[src/rtl/serial_mag_comp.sv]
// serial_mag_comp: bit-serial MSB-first unsigned magnitude comparator with latched verdict
module serial_mag_comp #(
  parameter int WIDTH      = 8,
  parameter int EARLY_EXIT = 1,
  parameter int CW         = $clog2(WIDTH + 1)
) (
  input  logic             clk,
  input  logic             rst_n,
  input  logic             start,
  input  logic [WIDTH-1:0] a,
  input  logic [WIDTH-1:0] b,
  output logic             busy,
  output logic             done,
  output logic             eq,
  output logic             gt,
  output logic             lt,
  output logic [CW-1:0]    cycles
);
  localparam int IW = $clog2(WIDTH);
  typedef enum logic [1:0] {IDLE, RUN, DONE} state_t;
  state_t           state_q, state_d;
  logic [WIDTH-1:0] sa_q, sa_d, sb_q, sb_d;
  logic [IW-1:0]    idx_q, idx_d;
  logic [CW-1:0]    cnt_q, cnt_d, cyc_q, cyc_d;
  logic             vg_q, vg_d, vl_q, vl_d;
  logic             eq_q, eq_d, gt_q, gt_d, lt_q, lt_d;
  logic             g, l, hit, fin;
  // the bit under test always sits at the MSB of the shift registers
  assign g   = sa_q[WIDTH-1] & ~sb_q[WIDTH-1];
  assign l   = ~sa_q[WIDTH-1] & sb_q[WIDTH-1];
  assign hit = (g | l) & ~(vg_q | vl_q);
  assign fin = ((EARLY_EXIT != 0) && hit) || (idx_q == '0);
  assign busy   = state_q == RUN;
  assign done   = state_q == DONE;
  assign eq     = eq_q;
  assign gt     = gt_q;
  assign lt     = lt_q;
  assign cycles = cyc_q;
  // state and datapath registers, cleared by synchronous active-low reset
  always_ff @(posedge clk) begin
    if (!rst_n) begin
      state_q <= IDLE;
      sa_q    <= '0;
      sb_q    <= '0;
      idx_q   <= '0;
      cnt_q   <= '0;
      cyc_q   <= '0;
      vg_q    <= 1'b0;
      vl_q    <= 1'b0;
      eq_q    <= 1'b1;
      gt_q    <= 1'b0;
      lt_q    <= 1'b0;
    end else begin
      state_q <= state_d;
      sa_q    <= sa_d;
      sb_q    <= sb_d;
      idx_q   <= idx_d;
      cnt_q   <= cnt_d;
      cyc_q   <= cyc_d;
      vg_q    <= vg_d;
      vl_q    <= vl_d;
      eq_q    <= eq_d;
      gt_q    <= gt_d;
      lt_q    <= lt_d;
    end
  end
  // next state: capture on start, one bit-step per RUN cycle, publish results on entry to DONE
  always_comb begin
    state_d = state_q;
    sa_d    = sa_q;
    sb_d    = sb_q;
    idx_d   = idx_q;
    cnt_d   = cnt_q;
    cyc_d   = cyc_q;
    vg_d    = vg_q;
    vl_d    = vl_q;
    eq_d    = eq_q;
    gt_d    = gt_q;
    lt_d    = lt_q;
    case (state_q)
      IDLE: if (start) begin
        sa_d    = a;
        sb_d    = b;
        idx_d   = IW'(WIDTH - 1);
        cnt_d   = '0;
        vg_d    = 1'b0;
        vl_d    = 1'b0;
        state_d = RUN;
      end
      RUN: begin
        vg_d  = vg_q | (hit & g);
        vl_d  = vl_q | (hit & l);
        cnt_d = cnt_q + 1'b1;
        sa_d  = sa_q << 1;
        sb_d  = sb_q << 1;
        if (fin) begin
          state_d = DONE;
          eq_d    = ~(vg_d | vl_d);
          gt_d    = vg_d;
          lt_d    = vl_d;
          cyc_d   = cnt_d;
        end else begin
          idx_d = idx_q - 1'b1;
        end
      end
      default: state_d = IDLE;
    endcase
  end
endmodule

[config.mk]
export PLATFORM = asap7
export DESIGN_NAME = serial_mag_comp
export DESIGN_NICKNAME = d
export VERILOG_FILES = /design/src/rtl/serial_mag_comp.sv
export SDC_FILE = /design/constraint.sdc
export NUM_CORES = 1
export LEC_CHECK = 0
export ABC_CLOCK_PERIOD_IN_PS = 1080
export BUFFER_PORTS_ARGS = -buffer_cell BUFx2_ASAP7_75t_R
export CORE_MARGIN = 1.2
export CORE_UTILIZATION = 40
export CORNER = WC
export DETAILED_ROUTE_END_ITERATION = 8
export PLACE_DENSITY = 0.6
export SLEW_MARGIN = 15
export SYNTH_ARGS = -nofsm -noshare
export SYNTH_HDL_FRONTEND = slang
export SYNTH_SLANG_ARGS = --single-unit
[constraint.sdc]
# times in ps, capacitances in fF
create_clock -name clk -period 1080 [get_ports clk]
set_clock_uncertainty 5 [all_clocks]
set_input_delay 216 -clock clk [delete_from_list [all_inputs] [get_ports clk]]
set_output_delay 216 -clock clk [all_outputs]
set_load 2 [all_outputs]
# Word level (Yosys, flattened, before mapping)
# Index checks and enable logic that the tools add are counted.
# totals
reg_bits	34
in_bits	19
output_inout_bits	9
word_cells	55
# op_classes
n_addsub	2
n_eq_ne	5
muxes	15
n_bitwise	14
reduce_logical	8
# op_table
op	n
8-bit case mux with 2 select lines	2
8-bit two-way mux	2
4-bit case mux with 2 select lines	1
3-bit two-way mux	2
3-bit case mux with 2 select lines	1
2-bit AND reduction	3
1-bit AND	5
1-bit OR	5
4-bit by 1-bit adder with 4-bit output, second input constant	1
2-bit two-way mux	2
4-bit two-way mux	1
2-bit inequality test, second input constant	2
1-bit inverter	4
1-bit case mux with 2 select lines	2
2-bit case mux with 2 select lines	1
3-bit logical NOT	1
3-bit AND reduction	1
3-bit by 1-bit subtractor with 3-bit output, second input constant	1
2-bit by 1-bit equality test with 1-bit output, second input constant	1
2-bit equality test, second input constant	1
2-bit logical NOT	1
2-bit by 1-bit inequality test with 1-bit output, second input constant	1
2-bit nonzero test	1
1-bit logical OR	1
1-bit two-way mux	1

# Logic depth before layout (Yosys ltp)
# Gate-level depths: netlist of run 1.
# logic_depth
depth_word	8
ltp_mapped	7
ltp_nobuf	5

# Least setup slack after synthesis of run 1
# No wires, ideal clock.
# synth_path
path_kind	register to output
from	reg state_q[0]
to	out busy
t_arrival_ps	243.5
t_required_ps	859.0
path_slack_ps	615.5
stages_incl_launch_ff	6
n_path_buf	2
cell_sequence	DFFHQNx1 -> BUFx3 -> INVx2 -> NAND2x2 -> INVx2 -> BUFx3
# synth_via
elab_chain_cells	1
# synth_lines
element	line	text
start, declared	21	state_t state_q, state_d;
start signal, assigned	54	state_q <= state_d;
2-bit by 1-bit equality test with 1-bit output	33	assign busy = state_q == RUN;
end, declared	12	output logic busy,
# No other way between the ends.

# Worst setup path after layout of run 1
# Same ends and word-level chain as after synthesis.

==> impl_metrics.tcl, run 1 <==
set metrics [dict create \
    status "complete, no violations" \
    groute.usage.overall_pct 5.105 \
    detail-route-antenna-nets 0 \
    timing.slew.headroom_pct 32.42 \
    wire_per_inst_microns 1.704 \
    cts.sinks 34 \
    dieArea_sq_um 106.2 \
    yosysSeqAreaShare_pct 39.67 \
    row_count 28 \
    finalWorstSetupSlack_ps 379.0 \
    htreeDepth 2 \
    postSynthAreaPerCell_sq_um 0.1428 \
    dp_worst_setup_slack_ps 466.6 \
    syn-instance-count 175 \
    final_common_cell "DFFHQNx1" \
    dr_total_vias 1636 \
    fin_setup_tns_ps 0 \
    cellInternalPower_w 0.00005088 \
    worst_ir_drop_vdd_uv 581.9 \
    critPathMaxStageDelay_ps 126 \
    worstPathCellList "INVx2 > NAND2x2 > INVx2 > BUFx2" \
    fin_crit_ps 701.0 \
    switchingPower_w 0.00002237 \
    power.share.combinational_pct 26.5 \
    postSynthRegisterBits 34 \
    cts_tree "built" \
    crit_slowest_cell "DFFHQNx1" \
    rsz0062_at_grt "no" \
    numPortBuffers 27 \
    grt_overflow_total 0 \
    synth_top_cell_by_area "DFFHQNx1" \
    critical_path.startpoint_type "flip-flop" \
    synth_area_sq_um 24.99 \
    share_clk_of_total_power_pct 23.6 \
    ios 28 \
    firstDrtPassIters 2 \
    pwr_density_cell_nw_per_um2 2616 \
    globalplace.congestion 0.5222 \
    syn-num-nets 194 \
    crit_top_cell "INVx2" \
    achievable-frequency_mhz 1427 \
    critical_path.n_buffers_inverters 3 \
    critPathTopFamily "buffers and inverters" \
    first_iter_violations 54 \
    fp.coreArea_sq_um 59.19 \
    power_leakage_nw 286.5 \
    worstPathRequired_ps 859 \
    start_util_pct 42.22 \
    final_nets 215 \
    filler_cell_count 305 \
    post_cts.repair.setup_buffers 0 \
    antenna-diode-count 0 \
    holdBufCountCts 0 \
    chipHeight_microns 10.30 \
    synth_largest_type_area_fraction_pct 39.67 \
    finalHoldViolations 0 \
    yosys-top-cells-area "DFFHQNx1 (40%), AOI211x1 (14%), OA211x2 (7.5%)" \
    path_max_fanout 28 \
    fin_cells 253 \
    cts_inserted_buffers 5 \
    synthDistinctLibCells 25 \
    power.share.switching_pct 30.42 \
    worstSetupPathType "flip-flop to output pin" \
    max-clock-path-buffers 2 \
    seq_power_share_pct 49.9 \
    number_of_global_route_vias_before_repair 1612 \
    path_clk_slew_ps 48 \
    final.period_utilization_pct 64.91 \
    yosys_warn_count 1 \
    clk_root_buffer_cell "BUFx2" \
    worstPathArrival_ps 480 \
    cts_resized 0 \
    dp_cells 245 \
    timing.final.max_slew_violations 0 \
    share_of_final_layout_standard_cells_stronger_than_drive_strength_1_pct 37.06 \
    clkLatencyLatePin_ps 77 \
    most_frequent_cells_in_the_layout "DFFHQNx1 (34), BUFx2 (32), NAND2x1 (20), AOI211x1 (20), OA211x2 (16)" \
    synthToLayoutAreaGrowth_pct 12.49 \
    final-setup-viol-count 0 \
    grt_max_degree 34 \
    finish.utilization_pct 47.49 \
    timing.critical_path.to_type "output pin" \
    hp-class "flip-flop to flip-flop" \
    routed_via_density 6.466 \
    power_w 0.00007354 \
    post-route-drc-count 0 \
    die_width_microns 10.30 \
    postRouteWirelength_microns 431 \
    tightestPinTransition_ps 216.3 \
    dp_hpwl_microns 301.5 \
    grt_first_pass_wirelength_microns 715 \
    maxCapViolCount 0 \
]
layer usage:
| layer | wire [microns] | part of all wire, % | track usage (%) |
|---|---|---|---|
| M6 | 0 | 0 | 0 |
| M5 | 19 | 4.4 | 2.197 |
| M2 | 169 | 39 | 10.38 |
| M4 | 26 | 6.0 | 2.083 |
| M7 | 0 | 0 | 0 |
| M3 | 216 | 50 | 10.16 |
registers in the layout, indices dropped and copies added (netlist names):
register  cells
cnt_q         4
cycles        4
eq            1
gt            1
idx_q         3
lt            1
sa_q          8
sb_q          8
state_q       2
vg_q          1
vl_q          1
metrics by stage:
stage               instance area (sq um)  hold slack (ps)
floorplan                           24.99            75.99
global placement                    27.40            77.30
detailed placement                  27.40            78.36
CTS                                 28.11            74.13
global route                        28.11            79.52
finish                              28.11            72.58
power groups by stage:
stage / Clock [W] / Sequential, W / Combinational, W
6_report: 0.0000173 / 0.0000367 / 0.0000195
5_1_grt: 0.0000187 / 0.0000370 / 0.0000206
4_1_cts: 0.0000177 / 0.0000367 / 0.0000196
3_5_place_dp: 0 / 0.0000380 / 0.0000194
3_3_place_gp: 0 / 0.0000379 / 0.0000194
2_1_floorplan: 0 / 0.0000375 / 0.0000180
cell families (layout without fill, tap and decap cells):
kind of cell,after synthesis,in the layout,synth area share [%]
AO/OA/AOI/OAI,62,62,33.61
XOR/XNOR,4,4,2.567
buffers and inverters,29,51,7.760
flip-flops,34,34,39.67
AND/OR/NAND/NOR,46,46,16.39
worst paths after layout:
path | from | to | slack (ps) | cells after the start
worst max-delay path | state_q[0] | busy | 379 | 4
worst min-delay path | sb_q[4] | sb_q[5] | 73 | 1
worst max register to register | state_q[0] | cycles[0] | 568 | 5
worst min register to register | sb_q[4] | sb_q[5] | 73 | 1
worst register-to-register path: cells and delay by family, from the launching register on:
family | cells | stage delay, ps
buffers and inverters | 2 | 145
and+or+nand+nor | 2 | 157
DFF | 1 | 126
AOI/OAI and AO/OA | 1 | 60
layout make-up:
cell class,count,area (sq um),area share [%]
Multi-Input combinational cell,112,13.14,46.73
Sequential cell,34,9.914,35.27
Timing Repair Buffer,27,1.968,7.002
Tap cell,56,1.633,5.809
Inverter,16,0.7436,2.645
Clock buffer,8,0.7144,2.541
synth_stat cells (all sizes together):
cell / number
DFFHQN: 34
AND4: 1
OAI22: 4
AO21: 7
OR3: 4
AND2: 10
XOR2: 2
AO32: 1
AOI21: 3
NOR2: 1
AOI211: 20
NAND2: 21
AOI221: 1
AO22: 4
BUF: 13
XNOR2: 2
OAI21: 2
AND3: 9
OA211: 16
OA21: 4
INV: 16
Note: power is estimated with default switching activity, not from simulation.
==> run 2: changes to the inputs <==
Settings changed: ABC_CLOCK_PERIOD_IN_PS 1080 to 654.
Clock period 1080 ps to 654 ps, I/O delays scaled along.
==> impl_metrics.tcl, run 2 (same netlist as run 1, synthesis figures left out) <==
set metrics [dict create \
    cts.sinks 34 \
    dp_hpwl_microns 305.4 \
    achievable-frequency_mhz 1741 \
    share_of_final_layout_standard_cells_stronger_than_drive_strength_1_pct 36.73 \
    groute.usage.overall_pct 5.014 \
    grt.m2_usage_pct 11.07 \
    critical_path.startpoint_type "flip-flop" \
    hp-class "flip-flop to flip-flop" \
    pwr_density_cell_nw_per_um2 4147 \
    post-route-drc-count 0 \
    dr_total_vias 1695 \
    clk_root_buffer_cell "BUFx2" \
    dieArea_sq_um 106.2 \
    die_width_microns 10.30 \
    routed_via_density 6.726 \
    path_clk_slew_ps 48 \
    cts_tree "built" \
    worst_r2r_startpoint "state_q[0]" \
    detailroute.wirelength.m3_microns 204 \
    holdPathStages 1 \
    final.period_utilization_pct 87.84 \
    final_design_area_no_fill_sq_um 27.95 \
    holdPathEnd "sb_q[5]" \
    firstDrtPassIters 2 \
    fin_setup_tns_ps 0 \
    finalWorstSetupSlack_ps 79.50 \
    worstPathArrival_ps 439 \
    first_iter_violations 28 \
    ios 28 \
    timing.final.max_slew_violations 0 \
    start_util_pct 42.22 \
    worst_ir_drop_vdd_uv 772.1 \
    timing.slew.headroom_pct 32.29 \
    fin_crit_ps 574.5 \
    grt_overflow_total 0 \
    holdBufCountCts 0 \
    filler_cell_count 323 \
    gr-usage-m4_pct 1.935 \
    fin_cells 252 \
    postRouteWirelength_microns 429 \
    worstSetupPathType "flip-flop to output pin" \
    path_max_fanout 19 \
    tightestPinTransition_ps 216.7 \
    antenna-diode-count 0 \
    finalHoldViolations 0 \
    m4_length_microns 25 \
    final_common_cell "DFFHQNx1" \
    final-setup-viol-count 0 \
    chipHeight_microns 10.30 \
    clkLatencyLatePin_ps 75 \
    number_of_global_route_vias_before_repair 1623 \
    rsz0062_at_grt "no" \
    final_nets 216 \
    worstPathRequired_ps 518 \
    m2Wirelength_microns 178 \
    rr_endpoint "idx_q[1]" \
    dp_cells 246 \
    grt_first_pass_wirelength_microns 721 \
    power_leakage_nw 284.2 \
    grt_most_used_layer "M2" \
    dpl-instance-area_sq_um 27.47 \
    row_count 28 \
    min_from "sb_q[4]" \
    wire_per_inst_microns 1.702 \
    max-clock-path-buffers 2 \
    timing.reg2reg.setup_slack_ps 152 \
    detail-route-antenna-nets 0 \
    maxCapViolCount 0 \
    globalplace.congestion 0.5130 \
    cts_inserted_buffers 5 \
    top_regs "sa_q x8, sb_q x8" \
    cts_resized 0 \
    timing.critical_path.to_type "output pin" \
    most_frequent_cells_in_the_layout "DFFHQNx1 (34), BUFx2 (33), NAND2x1 (20), AOI211x1 (20), OA211x2 (16)" \
    htreeDepth 2 \
    status "complete, no violations" \
    grt_util_m3_pct 9.385 \
    numPortBuffers 27 \
    fp.coreArea_sq_um 59.19 \
    grt_max_degree 34 \
    synthToLayoutAreaGrowth_pct 11.84 \
    post_cts.repair.setup_buffers 0 \
    worstRegToRegCells 6 \
    dp_worst_setup_slack_ps 161.7 \
]
-- run 2: power by group --
group          leakage, nW  internal (W)  switching (W)
registers             93.2     0.0000562     0.00000427
clock network         6.60    0.00000830      0.0000147
logic                  184     0.0000154      0.0000168
-- run 2: metal layers --
| metal | vias up | part of all wire, % |
|---|---|---|
| M1 | 662 | - |
| M7 | - | 0 |
| M6 | 0 | 0 |
| M3 | 67 | 48 |
| M2 | 941 | 41 |
| M5 | 0 | 4.7 |
| M4 | 25 | 5.8 |
-- run 2: cell type report --
| cell class | count | area (sq um) | area share (%) |
|---|---|---|---|
| well taps | 56 | 1.633 | 5.842 |
| multi-input cells | 112 | 13.14 | 47.00 |
| clock buffers | 6 | 0.4811 | 1.721 |
| flip-flops and latches | 34 | 9.914 | 35.47 |
| inverters | 16 | 0.7436 | 2.660 |
| repair buffers | 28 | 2.041 | 7.303 |
-- run 2: worst max-delay path by stage --
| stage | from | to | cells past startpoint |
|---|---|---|---|
| 2_1_floorplan | state_q[0] | busy | 5 |
| 3_3_place_gp | state_q[0] | idx_q[1] | 6 |
| 5_1_grt | state_q[0] | busy | 4 |
| 6_report | state_q[0] | busy | 4 |
| 3_5_place_dp | state_q[0] | idx_q[0] | 6 |
| 4_1_cts | state_q[0] | busy | 4 |
-- run 2: worst max-delay path: stages, from the launching register on --
cell	delay, ps
DFFHQNx1	126
INVx2	39
NAND2x2	65
INVx2	75
BUFx2	56
-- run 2: metrics by stage --
| stage | total power, W | utilization, % | hold slack [ps] |
|---|---|---|---|
| after global routing | 0.0001201 | 47.22 | 75.38 |
| final | 0.0001159 | 47.22 | 72.90 |
| after floorplan | 0.00009146 | - | 75.99 |
| after global placement | 0.00009457 | 46.40 | 77.23 |
| after CTS | 0.0001165 | 47.22 | 73.15 |
| after detailed placement | 0.00009493 | 46.40 | 78.22 |
